`src/rtl/wb_gpio_in.sv`:
```
// Wishbone classic slave sampling up to 32 asynchronous input pins.
// Per-pin edge detection into sticky W1C status bits with a maskable registered interrupt.
module wb_gpio_in #(
    parameter int unsigned N_INPUTS  = 32,
    parameter logic [31:0] RESET_POL = 32'hFFFF_FFFF
) (
    input  logic                clk_i,
    input  logic                rst_i,
    input  logic                wb_cyc_i,
    input  logic                wb_stb_i,
    input  logic                wb_we_i,
    input  logic [31:0]         wb_adr_i,
    input  logic [31:0]         wb_dat_i,
    input  logic [3:0]          wb_sel_i,
    output logic [31:0]         wb_dat_o,
    output logic                wb_ack_o,
    input  logic [N_INPUTS-1:0] gpio_i,
    output logic                irq_o
);

    // Unimplemented pins are forced to 0 in every register through this mask.
    localparam logic [31:0] IMPL = (N_INPUTS >= 32) ? 32'hFFFF_FFFF
                                                    : ((32'd1 << N_INPUTS) - 32'd1);

    localparam logic [1:0] A_DATA = 2'd0;
    localparam logic [1:0] A_STAT = 2'd1;
    localparam logic [1:0] A_MASK = 2'd2;
    localparam logic [1:0] A_POL  = 2'd3;

    logic [31:0] pins;
    logic [31:0] s1_q, s2_q, prev_q;
    logic [31:0] status_q, status_d;
    logic [31:0] mask_q, mask_d;
    logic [31:0] pol_q, pol_d;
    logic [31:0] dat_q, dat_d;
    logic        ack_q, irq_q;

    logic        req, wr, rd;
    logic [1:0]  adr;
    logic [31:0] lane, wbits, edge_det, clr, rdata;

    logic unused_adr;
    assign unused_adr = ^{wb_adr_i[31:4], wb_adr_i[1:0]};

    always_comb begin
        pins                 = '0;
        pins[N_INPUTS-1:0]   = gpio_i;
    end

    assign adr   = wb_adr_i[3:2];
    assign req   = wb_cyc_i & wb_stb_i & ~ack_q;
    assign wr    = req & wb_we_i;
    assign rd    = req & ~wb_we_i;
    assign lane  = {{8{wb_sel_i[3]}}, {8{wb_sel_i[2]}}, {8{wb_sel_i[1]}}, {8{wb_sel_i[0]}}};
    assign wbits = wb_dat_i & lane & IMPL;

    assign edge_det = ((pol_q & s2_q & ~prev_q) | (~pol_q & ~s2_q & prev_q)) & IMPL;
    assign clr      = (wr && adr == A_STAT) ? wbits : 32'h0;
    // A new edge in the same cycle as its clear keeps the bit set.
    assign status_d = (status_q & ~clr) | edge_det;
    assign mask_d   = (wr && adr == A_MASK) ? ((mask_q & ~lane) | wbits) : mask_q;
    assign pol_d    = (wr && adr == A_POL)  ? ((pol_q  & ~lane) | wbits) : pol_q;

    always_comb begin
        rdata = 32'h0;
        case (adr)
            A_DATA:  rdata = s2_q;
            A_STAT:  rdata = status_q;
            A_MASK:  rdata = mask_q;
            default: rdata = pol_q;
        endcase
    end

    assign dat_d = rd ? rdata : 32'h0;

    always_ff @(posedge clk_i or posedge rst_i) begin
        if (rst_i) begin
            s1_q     <= '0;
            s2_q     <= '0;
            prev_q   <= '0;
            status_q <= '0;
            mask_q   <= '0;
            pol_q    <= RESET_POL & IMPL;
            dat_q    <= '0;
            ack_q    <= 1'b0;
            irq_q    <= 1'b0;
        end else begin
            s1_q     <= pins;
            s2_q     <= s1_q;
            prev_q   <= s2_q;
            status_q <= status_d;
            mask_q   <= mask_d;
            pol_q    <= pol_d;
            dat_q    <= dat_d;
            ack_q    <= req;
            irq_q    <= |(status_q & mask_q);
        end
    end

    assign wb_dat_o = dat_q;
    assign wb_ack_o = ack_q;
    assign irq_o    = irq_q;

endmodule
```
`config.mk`:
```
export PLATFORM = ihp-sg13g2
export DESIGN_NAME = wb_gpio_in
export DESIGN_NICKNAME = d
export VERILOG_FILES = /design/src/rtl/wb_gpio_in.sv
export SDC_FILE = /design/constraint.sdc
export NUM_CORES = 1
export LEC_CHECK = 0
export BUFFER_PORTS_ARGS = -buffer_cell sg13g2_buf_2
export CORE_UTILIZATION = 60
export CTS_CLUSTER_SIZE = 4
export DETAILED_ROUTE_END_ITERATION = 8
export MAX_ROUTING_LAYER = Metal4
export PLACE_DENSITY = 0.92
export RECOVER_POWER = 100
export REMOVE_ABC_BUFFERS = 1
export SLEW_MARGIN = 5
export SYNTH_ARGS = -nofsm -noshare
export SYNTH_HDL_FRONTEND = slang
export SYNTH_SLANG_ARGS = --single-unit
```
`constraint.sdc`:
```
create_clock -name clk_i -period 11.9 [get_ports clk_i]
set_input_delay 2.38 -clock clk_i [delete_from_list [all_inputs] [get_ports clk_i]]
set_output_delay 2.38 -clock clk_i [all_outputs]
set_load 0.1 [all_outputs]
```
`ihp-sg13g2_excerpts/config.mk`:
```
# From ihp-sg13g2/config.mk (excerpt)
# A value set with ?= is a default, which the design's own settings replace.
export DONT_USE_CELLS += \
sg13g2_lgcp_1 \
sg13g2_sighold \
sg13g2_slgcp_1 \
sg13g2_dfrbp_2
export IO_PLACER_V ?= Metal2
export IO_PLACER_H ?= Metal3
export MIN_ROUTING_LAYER    ?= Metal2
export MAX_ROUTING_LAYER    ?= Metal5
```
`ihp-sg13g2_excerpts/tech.lef`:
```
# From ihp-sg13g2/lef/sg13g2_tech.lef (excerpt)
LAYER Metal2
  TYPE ROUTING ;
  DIRECTION VERTICAL ;
  PITCH 0.48 ;
  WIDTH 0.20 ;
END Metal2
LAYER Metal3
  TYPE ROUTING ;
  DIRECTION HORIZONTAL ;
  PITCH 0.42 ;
  WIDTH 0.20 ;
END Metal3
LAYER Metal4
  TYPE ROUTING ;
  DIRECTION VERTICAL ;
  PITCH 0.48 ;
  WIDTH 0.20 ;
END Metal4
LAYER Metal5
  TYPE ROUTING ;
  DIRECTION HORIZONTAL ;
  PITCH 0.42 ;
  WIDTH 0.20 ;
END Metal5
# From ihp-sg13g2/lef/sg13g2_stdcell.lef (excerpt)
SITE CoreSite
  CLASS CORE ;
  SIZE 0.48 BY 3.78 ;
END CoreSite
```
`ihp-sg13g2_excerpts/setRC.tcl`:
```
# From ihp-sg13g2/setRC.tcl (excerpt)
# Resistance in kohm and capacitance in pF, per um of wire. Final timing uses extracted values instead.
set_layer_rc -layer Metal2 -resistance 2.53519E-03 -capacitance 1.69121E-04
set_layer_rc -layer Metal3 -resistance 1.54329E-03 -capacitance 1.82832E-04
set_layer_rc -layer Metal4 -resistance 6.31424E-04 -capacitance 1.66454E-04
set_layer_rc -layer Metal5 -resistance 6.84051E-04 -capacitance 8.57431E-05
set_wire_rc -signal -resistance 2.07259E-03 -capacitance 1.73072E-04
set_wire_rc -clock -resistance 2.48603E-03 -capacitance 1.44812E-04
```
`ihp-sg13g2_excerpts/cells.lib`:
```
/* Parts of the Liberty data used for synthesis and timing (excerpt, values as in the source). It
   holds, for a selection of cell families, the type with the most instances after synthesis of run
   1. Some cells of the worst setup path after synthesis of run 1 are included. Some of that path's
   arcs have their delay table, in full. Where several tables fit an arc's edges, the slowest sets
   its delay; tables that set no delay on this path are left out. Everything else is left out. */
/* ihp-sg13g2/lib/sg13g2_stdcell_typ_1p20V_25C.lib */
library (sg13g2_stdcell_typ_1p20V_25C) {
  delay_model : table_lookup;
  capacitive_load_unit (1,pf);
  leakage_power_unit : "1pW";
  time_unit : "1ns";
  voltage_unit : "1V";
  input_threshold_pct_fall : 50;
  input_threshold_pct_rise : 50;
  nom_temperature : 25;
  nom_voltage : 1.2;
  output_threshold_pct_fall : 50;
  output_threshold_pct_rise : 50;
  slew_lower_threshold_pct_fall : 20;
  slew_lower_threshold_pct_rise : 20;
  slew_upper_threshold_pct_fall : 80;
  slew_upper_threshold_pct_rise : 80;
  operating_conditions (sg13g2_stdcell_typ_1p20V_25C) {
    process : 1;
    temperature : 25;
    voltage : 1.2;
  }
  lu_table_template (TIMING_DELAY_7x7ds1) {
    variable_1 : input_net_transition;
    variable_2 : total_output_net_capacitance;
  }
  cell (sg13g2_a22oi_1) {
    area : 10.8486;
    cell_leakage_power : 138.865;
    pin (Y) {
      direction : "output";
      function : "!((A1*A2)+(B1*B2))";
      max_capacitance : 0.3;
    }
    pin (A1) {
      direction : "input";
      capacitance : 0.00310361;
    }
    pin (A2) {
      direction : "input";
      capacitance : 0.00309569;
    }
    pin (B1) {
      direction : "input";
      capacitance : 0.00303787;
    }
    pin (B2) {
      direction : "input";
      capacitance : 0.00301539;
    }
  }
  cell (sg13g2_buf_8) {
    area : 23.5872;
    pin (X) {
      direction : "output";
      function : "A";
      max_capacitance : 2.4;
      timing () {
        related_pin : "A";
        timing_sense : positive_unate;
        timing_type : combinational;
        cell_fall (TIMING_DELAY_7x7ds1) {
          index_1 ("0.0186, 0.0966, 0.174, 0.3294, 0.6408, 1.263, 2.5074");
          index_2 ("0.001, 0.1872, 0.312, 0.5184, 0.864, 1.44, 2.4");
          values ( \
            "0.0630408, 0.128584, 0.164302, 0.222447, 0.319423, 0.480942, 0.749679", \
            "0.100198, 0.166951, 0.202729, 0.260967, 0.357986, 0.519298, 0.787991", \
            "0.124937, 0.193854, 0.229647, 0.287936, 0.384826, 0.546217, 0.814808", \
            "0.160674, 0.234479, 0.270332, 0.328381, 0.425315, 0.58644, 0.855168", \
            "0.209615, 0.292884, 0.329405, 0.386781, 0.483137, 0.643491, 0.912004", \
            "0.270826, 0.368124, 0.405768, 0.465241, 0.5607, 0.720198, 0.98756", \
            "0.347584, 0.465706, 0.509064, 0.569767, 0.666411, 0.82741, 1.09411" \
          );
        }
      }
    }
    pin (A) {
      direction : "input";
      capacitance : 0.00856578;
    }
  }
  cell (sg13g2_dfrbpq_1) {
    area : 48.9888;
    cell_leakage_power : 510.516;
    pin (Q) {
      direction : "output";
      function : "IQ";
      max_capacitance : 0.3;
    }
    pin (CLK) {
      direction : "input";
      capacitance : 0.00276968;
    }
    pin (D) {
      direction : "input";
      capacitance : 0.00141962;
    }
    pin (RESET_B) {
      direction : "input";
      capacitance : 0.00508666;
    }
    ff (IQ,IQN) {
      clear : "RESET_B'";
      clocked_on : "CLK";
      next_state : "D";
    }
  }
  cell (sg13g2_inv_1) {
    area : 5.4432;
    cell_leakage_power : 63.0032;
    pin (Y) {
      direction : "output";
      function : "!(A)";
      max_capacitance : 0.3;
    }
    pin (A) {
      direction : "input";
      capacitance : 0.00286745;
    }
  }
  cell (sg13g2_mux2_1) {
    area : 18.144;
    cell_leakage_power : 246.339;
    pin (X) {
      direction : "output";
      function : "(!S*A0)+(S*A1)";
      max_capacitance : 0.3;
      timing () {
        related_pin : "S";
        timing_sense : negative_unate;
        timing_type : combinational;
        when : "(A0 * !A1)";
        cell_fall (TIMING_DELAY_7x7ds1) {
          index_1 ("0.0186, 0.0966, 0.174, 0.3294, 0.6408, 1.263, 2.5074");
          index_2 ("0.001, 0.0234, 0.039, 0.0648, 0.108, 0.18, 0.3");
          values ( \
            "0.138607, 0.204684, 0.240811, 0.299048, 0.395457, 0.555442, 0.821987", \
            "0.171992, 0.237997, 0.274246, 0.332492, 0.428918, 0.58914, 0.855724", \
            "0.193266, 0.259153, 0.295551, 0.353757, 0.450214, 0.610351, 0.876965", \
            "0.223782, 0.289763, 0.326061, 0.384371, 0.480781, 0.640974, 0.90745", \
            "0.268417, 0.334422, 0.370815, 0.429111, 0.525507, 0.685743, 0.952196", \
            "0.330238, 0.396961, 0.433315, 0.491585, 0.588106, 0.748273, 1.01484", \
            "0.412935, 0.481315, 0.517845, 0.576458, 0.672935, 0.833431, 1.0999" \
          );
        }
      }
    }
    pin (A0) {
      direction : "input";
      capacitance : 0.00278055;
    }
    pin (A1) {
      direction : "input";
      capacitance : 0.00288461;
    }
    pin (S) {
      direction : "input";
      capacitance : 0.00505031;
    }
  }
  cell (sg13g2_nand2_2) {
    area : 10.8864;
    pin (Y) {
      direction : "output";
      function : "!(A*B)";
      max_capacitance : 0.6;
      timing () {
        related_pin : "B";
        timing_sense : negative_unate;
        timing_type : combinational;
        cell_fall (TIMING_DELAY_7x7ds1) {
          index_1 ("0.0186, 0.0966, 0.174, 0.3294, 0.6408, 1.263, 2.5074");
          index_2 ("0.001, 0.0468, 0.078, 0.1296, 0.216, 0.36, 0.6");
          values ( \
            "0.0335398, 0.133185, 0.199677, 0.309473, 0.493418, 0.799786, 1.31017", \
            "0.0573555, 0.170153, 0.237361, 0.347459, 0.53152, 0.838136, 1.34871", \
            "0.0707263, 0.201703, 0.271956, 0.383336, 0.567648, 0.874229, 1.38559", \
            "0.0874377, 0.253501, 0.332187, 0.450887, 0.638709, 0.946017, 1.45676", \
            "0.109149, 0.33448, 0.431088, 0.567201, 0.771483, 1.08904, 1.60204", \
            "0.141235, 0.454795, 0.580609, 0.752435, 0.993675, 1.34648, 1.8855", \
            "0.190172, 0.620193, 0.797667, 1.02807, 1.33693, 1.76615, 2.37824" \
          );
        }
      }
    }
    pin (A) {
      direction : "input";
      capacitance : 0.00559162;
    }
    pin (B) {
      direction : "input";
      capacitance : 0.00571313;
    }
  }
  cell (sg13g2_nor2b_1) {
    area : 9.072;
    cell_leakage_power : 130.258;
    pin (Y) {
      direction : "output";
      function : "!(A+!B_N)";
      max_capacitance : 0.3;
    }
    pin (A) {
      direction : "input";
      capacitance : 0.00292348;
    }
    pin (B_N) {
      direction : "input";
      capacitance : 0.00226593;
    }
  }
}
```
After elaboration in Yosys (flattened, before gate mapping):

Cells that the tools add are included.

* logic and storage cells: 44
* bits of input ports: 105
* register bits after elaboration: 226
* output and inout bits: 34

* reduce and logical (&&, ||, !) cells: 5
* equality and inequality tests: 3
* muxes and demuxes: 3
* bitwise logic cells: 24

Operators by type and width (number)
* $and A32 B32 Y32: 9
* $not A32 Y32: 5
* $or A32 B32 Y32: 4
* $pmux W32 S3: 1
* $mux W32: 2
* $reduce_or A32 Y1: 1
* $and A1 B1 Y1: 4
* $eq A2 B2 Y1 const B: 2
* $logic_and A1 B1 Y1: 3
* $eq A2 B1 Y1 const B: 1
* $logic_not A2 Y1: 1
* $not A1 Y1: 2

Longest topological paths before layout:

Gate-level depths: netlist of run 1.

* depth in word-level cells: 8
* gate-level depth with buffers: 6
* mapped depth without buffers: 3

Least setup slack after synthesis of run 1:

OpenSTA, ideal clock, no wires.

* kind: input to register
* from: in wb_stb_i
* to: reg mask_q[0]
* stages: 5
* setup time: 0.122 ns
* path slack: 8.750 ns
* arrival: 3.028 ns
* buffers on the path: 2
* required time: 11.778 ns
* path through: nand2_2 > buf_8 > nor4_2 > buf_2 > mux2_1

* longest elaborated chain between the ends: 4

RTL lines
* start: declaration: line 10 `input logic wb_stb_i,`
* $and A1 B1 Y1 (2 in series): line 51 `assign req = wb_cyc_i & wb_stb_i & ~ack_q;`
* $and A1 B1 Y1: line 52 `assign wr = req & wb_we_i;`
* $logic_and A1 B1 Y1: line 61 `assign mask_d = (wr && adr == A_MASK) ? ((mask_q & ~lane) | wbits) : mask_q;`
* end signal: assignment: line 92 `mask_q <= mask_d;`
* end: declaration: line 33 `logic [31:0] mask_q, mask_d;`

No other way between the ends.
A chain may end at the register's enable or synchronous reset.

Worst setup path after layout of run 1:

* from: in wb_we_i
* to: reg mask_q[29]

* longest elaborated chain between the ends: 2

RTL lines
* start: declaration: line 11 `input logic wb_we_i,`
* $and A1 B1 Y1: line 52
* $logic_and A1 B1 Y1: line 61

No other way between the ends.

Use of the excerpt's cells after synthesis of run 1:

Instances and area
* dfrbpq_1: number 226, area 11071.5 um2
* inv_1: number 100, area 544.3 um2
* nor2b_1: number 70, area 635.0 um2
* mux2_1: number 65, area 1179.4 um2
* a22oi_1: number 38, area 412.2 um2
* buf_8: number 5, area 117.9 um2
* nand2_2: number 1, area 10.9 um2
* other types (18): number 207, area 2890.3 um2
* all cells: number 712, area 16861.6 um2

Cell delays on the worst setup path before layout of run 1:

OpenSTA, ideal clock, no wires.

* kind: input to register
* arrival at the input port: 2.3800 ns

Arcs
* nand2_2: pins B->Y, transitions rise->fall, slew at the input 0.0000 ns, load 0.0296 pF, cell delay 0.0881 ns, output arrival 2.4681 ns
* buf_8: pins A->X, transitions fall->fall, slew at the input 0.0952 ns, load 0.0370 pF, cell delay 0.1125 ns, output arrival 2.5805 ns
* nor4_2: pins B->Y, transitions fall->rise, slew at the input 0.0317 ns, load 0.0027 pF, cell delay 0.1206 ns, output arrival 2.7012 ns
* buf_2: pins A->X, transitions rise->rise, slew at the input 0.0964 ns, load 0.0408 pF, cell delay 0.1552 ns, output arrival 2.8564 ns
* mux2_1: pins S->X, transitions rise->fall, slew at the input 0.0932 ns, load 0.0014 pF, cell delay 0.1718 ns, output arrival 3.0282 ns

* arrival: 3.0282 ns
* required time: 11.7783 ns
* path slack: 8.7501 ns

==> results.md, run 1 <==
* Setup violations, final at 0
* Worst slew slack as a fraction of its limit at 45.9%
* Routed wire length on Metal4 at between 2 and 3 mm
* Final worst slack at approximately 8 ns
* Start point of the worst min-delay path: s1_q[7]
* # port buffers at around 110
* Mux contribution to synthesized area at between 10 and 15%
* Half-perimeter wire length after placement at 21.5 mm
* Maximum number of pins on one net before global-route repair at 17
* Cell area after synthesis at ~17000 µm²
* Register-to-register setup slack at 9.62 ns
* Max Slew Vio Count at 0
* Initial antenna violation count at 0
* Endpoint kind of the worst setup timing path: register
* DR WL Metal3 at between 10 and 15 mm
* Complex-gate fraction of the synthesized area at 4.93%
* Element type at the critical path start: input port
* Count of final hold-check violations at 0
* Total number of yosys warnings at 1
* Run status: finished with violations
* Buffer type at the clock tree root: sg13g2_buf_8
* Worst setup path class: in -> reg
* Via Count at around 6900
* Overall global routing resource usage at 16.3%
* DRT Wirelength at 36.4 mm
* Total congestion overflow after global routing at 0
* Initial DRC Count at 595
* Fraction of final layout cells sized beyond drive strength 1 at between 10% and 20%
* Clock slew seen by the registers of the worst setup and hold paths at around 0.02 ns
* Most common cell after layout, fill and taps aside: sg13g2_dfrbpq_1
* Number of post-CTS setup repair buffers at 0
* CTS tree: done
* Number of buffers created by CTS at 74
* Area of the die at just over 40000 µm²
* Worst VDD drop at 1.04 mV
* # nets final at 1032
* CP arrival at around 4.4 ns
* Actual slew at the worst max-slew pin at between 1 and 1.5 ns
* Maxcap violations at 0
* Site row count at 43
* Period minus WS final at roughly 4.1 ns
* Length in cells of the worst reg-to-reg path at 4
* Sinks on Clock Net at about 230
* Critical register-to-register path startpoint: wb_ack_o
* Simple logic cell fraction of the synthesized area at 9.71%
* Depth of the CTS H-tree at 4
* Floorplan die height at between 200 and 250 µm
* Synthesized flop and latch total at around 230
* Commonest cells after routing, fill and taps aside: sg13g2_dfrbpq_1 (226), sg13g2_buf_1 (109), sg13g2_inv_1 (100)
* Sequential fraction of the synthesis area at around 66%
* Via count of the first global-routing pass at a little under 7000
* Pins over their fanout limit at 1
* Max Buffers Root-to-Sink at 3
* WP data required at between 10 and 15 ns
* Mapped Avg Cell Area at roughly 24 µm²
* Number of instances in the synthesized netlist at 712
* ANT nets after route at 0
* Worst clock skew on the final layout at about 0.005 ns
* Crit Reg-Reg Endpoint: mask_q[29]
* Parity-gate share of the synthesized area counting xor and xnor cells at 0%
* Launch point of the critical path: wb_we_i
* Horizontal die dimension at 203 µm
* Maximum achievable frequency at roughly 240 MHz
* Library cells used by synthesis at 25
* Largest family of logic cells by synthesized area: multiplexers
* Post-DR wirelength/cell at ~39 µm
* First-pass GRT wire length at around 55 mm
* P per Cell Area at between 100 and 150 nW/µm²
* TritonRoute pass-1 iters at 5
* RSZ-0062 raised after global routing: false
* Critical Path Sink: mask_q[29]
* DR DRC count at 0
* Max FO, Critical Path at 8
* Number of cells upsized or downsized after cts at 0
* Wl on Metal2 at 18.8 mm
* Number of tapcells at 0
* Detail-routed via count per cell at around 7.3
* Number of buffers added to fix hold violations after cts at 0
* Filler cells at 840
* Classification of the worst-slack hold path: reg -> reg
* Number of inserted diodes at 0
* Top-level port count at 139
* Core Region at 27200 µm²
* Skew-Pair Late Insertion Delay at 0.38 ns
* Starting utilization of the core area at a little over 60%
* Worst slack, placed at about 7.6 ns
* Accumulated negative setup slack at 0 ns
* Leakage power at slightly below 600 nW
* Post-route clock period utilization at 34.5%
* Synthesis-to-finish area growth at 27.3%
* Final RePlAce weighted congestion at roughly 0.64
* Violated checks: max-fanout violations
==> layout make-up <==
type | count | area (µm²) | area share (%)
flip-flops and latches | 226 | 11100 | 51.6
repair buffers | 172 | 1360 | 6.35
inverters | 101 | 552 | 2.57
clock buffers | 81 | 3650 | 17.0
multi-input cells | 352 | 4820 | 22.5
clock inverters | 1 | 7.26 | 0.0338
==> report_power, final <==
part           internal [mW]  switching (mW)
clock network          0.978           0.331
registers               1.08          0.0340
logic                 0.0644          0.0716
==> critical path, cell delays in order <==
cell and delay (ns):
sg13g2_buf_1 0.06, sg13g2_nand2b_1 0.30, sg13g2_buf_1 0.24, sg13g2_nor4_1 1.03, sg13g2_mux2_1 0.35
==> layer usage <==
metal   track usage (%)  vias to the layer above  part of all wire [%]
Metal4            0.561                        0                   8.0
Metal1                -                     3108                     -
Metal2             31.9                     3323                    52
Metal3             16.5                      422                    40
Metal5                -                        -                     0
==> sequential cells by signal (all words and copies together) (netlist names) <==
signal and count:
mask_q 32, pol_q 32, prev_q 32, s1_q 32, s2_q 32, status_q 32
wb_dat_o 32, irq_o 1, wb_ack_o 1
==> synth_stat cells, drive strengths merged <==
master / n / area, µm²
or4: 4 / 58.1
nand2: 25 / 185
nand3: 2 / 18.1
nand2b: 8 / 72.6
mux2: 65 / 1180
buf: 33 / 372
nor4: 28 / 348
nand4: 4 / 43.5
nor2: 31 / 225
a21o: 1 / 12.7
a22oi: 38 / 412
or3: 3 / 38.1
nor2b: 70 / 635
dfrbpq: 226 / 11100
nand3b: 1 / 12.7
mux4: 32 / 1220
a221oi: 8 / 116
inv: 101 / 552
o21ai: 32 / 290
==> worst min-delay path by stage <==
stage | endpoint | depth (start not counted)
after floorplan | s2_q[0] | 0
after global placement | s2_q[14] | 0
after detailed placement | s2_q[12] | 0
after CTS | s2_q[3] | 0
after global routing | s2_q[2] | 0
final | s2_q[7] | 0
==> stage by stage <==
| step | util [%] | cell area [µm²] | instances | total power, mW | hold slack (ns) |
|---|---|---|---|---|---|
| 6_report | 79.1 | 21500 | 933 | 2.56 | 0.188 |
| 5_1_grt | 79.1 | 21500 | 933 | 2.61 | 0.184 |
| 4_1_cts | 79.5 | 21600 | 933 | 2.56 | 0.177 |
| 3_5_place_dp | 66.1 | 17900 | 851 | 1.24 | 0.184 |
| 3_3_place_gp | 66.1 | 17900 | 851 | 1.23 | 0.184 |
| 2_1_floorplan | - | 16500 | 679 | 1.20 | 0.184 |
==> kinds of logic (layout without fill, tap and decap cells) <==
family / Yosys count / after routing
flip-flops: 226 / 226
AND/OR/NAND/NOR: 176 / 176
buffers and inverters: 134 / 355
multiplexers: 97 / 97
AO/OA/AOI/OAI: 79 / 79
Power figures use the tool's default switching activity.
==> inputs of run 2 (changes only) <==
- CORE_UTILIZATION: 60 -> 51
- PLACE_DENSITY: 0.92 -> 0.84
- clock period: 11.9 -> 3.65 ns (I/O delays scaled with it)
==> run 2 against run 1 <==
  * The flow still finishes with violations (max-fanout violations)
  * Combinational power grew to 3.2 times the previous value
  * First-iteration DRC count down 19%
  * Non-clock buffer count is 3 higher
  * Die area up 14%
  * Critical endpoint is now mask_q[26]
  * Largest power group unchanged
  * Highest routed layer unchanged
==> results.md, run 2 (synthesis gave the netlist of run 1 again) <==
* Maxcap violations at 0 (unchanged)
* Area of the die at 47000 µm² (+14%)
* Horizontal die dimension at 217 µm (+7.0%)
* Highest metal layer used by the detailed router: Metal4
* Setup violations, final at 0 (unchanged)
* Site row count at 47 (+9.3%)
* Number of buffers added to fix hold violations after cts at 0 (unchanged)
* Number of inserted diodes at 0 (unchanged)
* Via count of the first global-routing pass at 6508 (-4.7%)
* Max Buffers Root-to-Sink at 3 (unchanged)
* Depth of the CTS H-tree at 4 (unchanged)
* Synthesis-to-finish area growth at 27.5%
* Overall global routing resource usage at 12.9% (-3.4 points)
* Endpoint kind of the worst setup timing path: register
* Top-level port count at 139 (unchanged)
* Floorplan die height at 217 µm (+7.0%)
* Register-to-register setup slack at 1.40 ns (-8.22 ns)
* Actual slew at the worst max-slew pin at 1.39 ns (+0.0283 ns)
* CP arrival at 2.89 ns (-1.47 ns)
* Post-DR wirelength/cell at 35.3 µm (-9.5%)
* Maximum number of pins on one net before global-route repair at 17 (unchanged)
* Violated checks: max-fanout violations
* Worst setup path class: in -> reg
* Pins over their fanout limit at 1 (unchanged)
* Starting utilization of the core area at 52.3% (-9.8 points)
* Classification of the worst-slack hold path: reg -> reg
* First-pass GRT wire length at 50.2 mm (-8.3%)
* Max FO, Critical Path at 8 (unchanged)
* Wl on Metal2 at 17.8 mm (-5.4%)
* # port buffers at 108 (unchanged)
* Worst VDD drop at 5.17 mV (+390%)
* Worst slew slack as a fraction of its limit at 44.7% (-1.1 points)
* P per Cell Area at 386 nW/µm² (+220%)
* CTS tree: done
* Clock slew seen by the registers of the worst setup and hold paths at 0.02 ns (about the same)
* Initial DRC Count at 481 (-19%)
* Post-layout util at 66.7% (-12 points)
* Most common cell after layout, fill and taps aside: sg13g2_dfrbpq_1
* Period minus WS final at around 2.6 ns
* RSZ-0062 raised after global routing: false
* Fin Hold WS at 0.188 ns (-0.000328 ns)
* Sinks on Clock Net at 226 (unchanged)
* Half-perimeter wire length after placement at 21.6 mm (+0.17%)
* Number of tapcells at 0 (unchanged)
* DRT Wirelength at 33.0 mm (-9.2%)
* Run status: finished with violations
* Element type at the critical path start: input port
* Max Slew Vio Count at 0 (unchanged)
* Filler cells at 1277 (+52%)
* Count of final hold-check violations at 0 (unchanged)
* Via Count at 6254 (-8.7%)
* WP data required at 3.91 ns (-8.25 ns)
* DR DRC count at 0 (unchanged)
* Commonest cells after routing, fill and taps aside: sg13g2_dfrbpq_1 (226), sg13g2_buf_1 (105), sg13g2_inv_1 (100)
* Maximum achievable frequency at around 380 MHz
* Skew-Pair Late Insertion Delay at 0.39 ns (about the same)
* Core Region at 32200 µm² (+19%)
* Number of buffers created by CTS at 74 (unchanged)
* Post-route clock period utilization at approximately 72%
* # nets final at 1035 (+0.29%)
* Number of cells upsized or downsized after cts at 0 (unchanged)
* Fraction of final layout cells sized beyond drive strength 1 at 16.3% (+0.70 points)
* Buffer type at the clock tree root: sg13g2_buf_8
* DR WL Metal3 at 13.7 mm (-6.9%)
* TritonRoute pass-1 iters at 5 (unchanged)
* Routed wire length on Metal4 at 1.58 mm (-46%)
* Total congestion overflow after global routing at 0 (unchanged)
* ANT nets after route at 0 (unchanged)
* Number of post-CTS setup repair buffers at 0 (unchanged)
* Worst clock skew on the final layout at 0.00423 ns (-0.000693 ns)
* Detail-routed via count per cell at 6.68 (-9.0%)
* Final RePlAce weighted congestion at 0.637 (-0.83%)
* Leakage power at 900 nW (+52%)
* Initial antenna violation count at 0 (unchanged)
## run 2: final timing paths
path / to / depth (start not counted) / start
min: s2_q[6] / 0 / s1_q[6]
max in group asynchronous: status_q[25] / 7 / rst_i
max reg2reg: mask_q[26] / 4 / wb_ack_o
min reg2reg: s2_q[6] / 0 / s1_q[6]
max: mask_q[26] / 5 / wb_adr_i[3]
min in group asynchronous: s1_q[12] / 2 / rst_i
## run 2: layer usage
| layer | vias to the layer above | GRT usage, % |
|---|---|---|
| Metal3 | 234 | 13.9 |
| Metal2 | 2899 | 24.3 |
| Metal1 | 3121 | - |
| Metal4 | 0 | 0.223 |
| Metal5 | - | - |
## run 2: power by group
group | total (mW) | switching, mW | internal [mW]
registers | 3.62 | 0.105 | 3.51
logic | 0.431 | 0.220 | 0.211
clock network | 4.25 | 1.06 | 3.19
total | 8.30 | 1.39 | 6.91
## run 2: final cells by class
cell class / count / area [µm²] / area share [%]
sequential: 226 / 11100 / 51.5
multi-input combinational: 352 / 4820 / 22.4
clock buffer: 81 / 3650 / 17.0
timing repair buffer: 175 / 1400 / 6.50
inverter: 101 / 552 / 2.57
clock inverter: 1 / 7.26 / 0.0338
## run 2: critical path, cell delays in order
cell,delay (ns)
sg13g2_buf_1,0.18
sg13g2_buf_1,0.30
sg13g2_nand2b_1,0.23
sg13g2_nor4_1,1.09
sg13g2_mux2_1,0.35
## run 2: through the flow
step                power (mW)  instances  setup TNS [ns]  setup slack [ns]  cell area, µm²
detailed placement        4.05        854               0              1.28           18000
global placement          4.03        854               0              1.32           18000
global route              8.48        936               0             0.911           21500
finish                    8.30        936               0              1.02           21500
CTS                       8.32        936               0              1.62           21600
floorplan                 3.93        679         -251.38             -1.11           16500
==> inputs of run 3 (changes only) <==
- CORE_UTILIZATION: 51 -> 56
- PLACE_DENSITY: 0.84 -> 0.87
- clock period: 3.65 -> 2.6 ns (I/O delays scaled with it)
==> run 3 against run 2 <==
  * The flow still finishes with violations (max-fanout violations)
  * Final cell count grew 1.3%
  * Setup slack lost 0.40 ns
  * Hold slack lost 0.00093 ns
  * Via count grew 0.96%
  * Sequential cell count is the same
  * Combinational power grew 41%
  * Utilization grew 6.8 points
  * First-iteration DRC count shrank 14%
  * Global-route usage grew 1.7 points
  * Non-clock buffer count grew 12
  * Register-to-register slack lost 0.59 ns
  * Largest cell class unchanged
  * Largest power group unchanged
==> results.md, run 3 (synthesis gave the netlist of run 1 again) <==
* Run status: finished with violations
* Violated checks: max-fanout violations
* CP arrival at 2.25 ns (-0.64 ns)
* Placed inst area at 18000 µm² (+0.45%)
* P per Cell Area at 541 nW/µm² (+40%)
* Synthesis-to-finish area growth at 28.0%
* Detail-routed via count per cell at 6.66 (-0.32%)
* Number of buffer and inverter stages on the critical path at 2 (unchanged)
* Number of tapcells at 0 (unchanged)
* DR DRC count at 0 (unchanged)
* Number of cells upsized or downsized after cts at 0 (unchanged)
* # port buffers at 108 (unchanged)
* Worst setup path class: in -> reg
* Setup violations, final at 0 (unchanged)
* Actual slew at the worst max-slew pin at 1.15 ns (-0.235 ns)
* Critical Path Sink: mask_q[14]
* Number of inserted diodes at 0 (unchanged)
* Endpoint kind of the worst setup timing path: register
* Launch point of the critical path: wb_cyc_i
* Element type at the critical path start: input port
* Instance count on the critical path at 5 (unchanged)
* Skew-Pair Late Insertion Delay at 0.40 ns (about the same)
* Sinks on Clock Net at 226 (unchanged)
* Hold Crit Depth at 0 (unchanged)
* Period minus WS final at between 1.5 and 2 ns
* First-pass GRT wire length at 51.1 mm (+1.9%)
* Worst VDD drop at 10.8 mV (+110%)
* Via count of the first global-routing pass at 6548 (+0.61%)
* # placed instances at 866 (+1.4%)
* Initial DRC Count at 413 (-14%)
* Post-DR wirelength/cell at 35.8 µm (+1.3%)
* Maximum number of pins on one net before global-route repair at 17 (unchanged)
* Depth of the CTS H-tree at 4 (unchanged)
* Clock slew seen by the registers of the worst setup and hold paths at 0.02 ns (about the same)
* Final RePlAce weighted congestion at 0.636 (-0.13%)
* RSZ-0062 raised after global routing: false
* Maxcap violations at 0 (unchanged)
* Pins over their fanout limit at 1 (unchanged)
* Critical register-to-register path startpoint: wb_ack_o
* Total congestion overflow after global routing at 0 (unchanged)
* Worst clock skew on the final layout at 0.0135 ns (+0.00930 ns)
* Number of post-CTS setup repair buffers at 0 (unchanged)
* Horizontal die dimension at 209 µm (-3.8%)
* # nets final at 1047 (+1.2%)
* Worst slack, placed at 0.662 ns (-0.621 ns)
* Max FO, Critical Path at 8 (unchanged)
* DRT Wirelength at 33.9 mm (+2.6%)
* Post-route clock period utilization at approximately 76%
* Overall power at 11.7 mW (+41%)
* Top-level port count at 139 (unchanged)
* Area of the die at 43500 µm² (-7.5%)
* Max Slew Vio Count at 0 (unchanged)
* Register-to-register setup slack at 0.81 ns (-0.59 ns)
* Most common cell after layout, fill and taps aside: sg13g2_dfrbpq_1
* Number of buffers created by CTS at 74 (unchanged)
* Slowest stage cell on the critical path: sg13g2_nor4_1
* Sequence of cells on the critical path: buf_1 -> nand2_1 -> buf_1 -> nor4_1 -> mux2_1
* CTS tree: done
* Count of final hold-check violations at 0 (unchanged)
* WP data required at 2.87 ns (-1.04 ns)
* Worst slew slack as a fraction of its limit at 54.1% (+9.4 points)
* Longest individual stage delay on the worst path at 0.92 ns (-0.17 ns)
* Half-perimeter wire length after placement at 21.9 mm (+1.5%)
* Max Buffers Root-to-Sink at 3 (unchanged)
* Number of buffers added to fix hold violations after cts at 0 (unchanged)
* ANT nets after route at 0 (unchanged)
* Overall global routing resource usage at 14.7% (+1.7 points)
* Site row count at 45 (-4.3%)
* Commonest cells after routing, fill and taps aside: sg13g2_dfrbpq_1 (226), sg13g2_buf_1 (121), sg13g2_inv_1 (101)
* Length in cells of the worst reg-to-reg path at 3 (-1)
* Initial antenna violation count at 0 (unchanged)
* Starting utilization of the core area at 57.4% (+5.1 points)
* Crit Reg-Reg Endpoint: mask_q[14]
* Via Count at 6314 (+0.96%)
* Maximum achievable frequency at slightly above 500 MHz
* Kind of cell adding the most delay to the critical path: simple AND/OR/NAND/NOR gates
* Final worst slack at 0.614 ns (-0.402 ns)
* Final instance area at 21600 µm² (+0.41%)
* Core Region at 29400 µm² (-8.8%)
* Top cell by count, worst path: sg13g2_buf_1
* Floorplan die height at 209 µm (-3.8%)
* TritonRoute pass-1 iters at 5 (unchanged)
* Fin Hold WS at 0.187 ns (-0.000928 ns)
* Number of non-filler instances in the completed layout at 948 (+1.3%)
* Buffer type at the clock tree root: sg13g2_buf_8
* Leakage power at 720 nW (-20%)
* Fraction of final layout cells sized beyond drive strength 1 at 15.7% (-0.63 points)
* Classification of the worst-slack hold path: reg -> reg
run 3: changes by cell type in the layout (fill, tap and decap cells not counted):
| cell | previous run | this run |
|---|---|---|
| sg13g2_inv_1 | 100 | 101 |
| sg13g2_buf_2 | 70 | 66 |
| sg13g2_buf_1 | 105 | 121 |
| sg13g2_nor4_2 | 0 | 1 |
| sg13g2_nor4_1 | 28 | 27 |
| sg13g2_inv_2 | 2 | 1 |
run 3: metal layers:
metal   part of all wire (%)  track usage [%]  wire length (µm)  vias up
Metal5                     0                -                 0        -
Metal4                   4.8            0.245              1640        0
Metal3                    40             15.0             13600      237
Metal2                    55             28.6             18600     2928
Metal1                     -                -                 -     3149
run 3: final cells by class:
cell class                 count  area [µm²]
clock buffer                  81        3650
fill                        1044        7800
timing repair buffer         187        1480
clock inverter                 1        7.26
multi-input combinational    352        4830
sequential                   226       11100
inverter                     101         550
run 3: power breakdown:
part | internal [mW] | switching, mW
combinational | 0.297 | 0.311
clock | 4.48 | 1.51
sequential | 4.93 | 0.150
total | 9.71 | 1.97
run 3: worst min-delay path by stage:
stage | slack, ns | endpoint | start
global placement | 0.18 | s2_q[18] | s1_q[18]
detailed placement | 0.18 | s2_q[10] | s1_q[10]
global route | 0.18 | s1_q[27] | gpio_i[27]
finish | 0.19 | s2_q[15] | s1_q[15]
floorplan | 0.18 | s2_q[0] | s1_q[0]
CTS | 0.18 | s2_q[31] | s1_q[31]
run 3: metrics by stage:
step / utilization [%] / TNS (ns)
detailed placement: 61.4 / 0
global placement: 61.4 / 0
CTS: 73.9 / 0
finish: 73.5 / 0
global route: 73.5 / 0
floorplan: - / -441.22
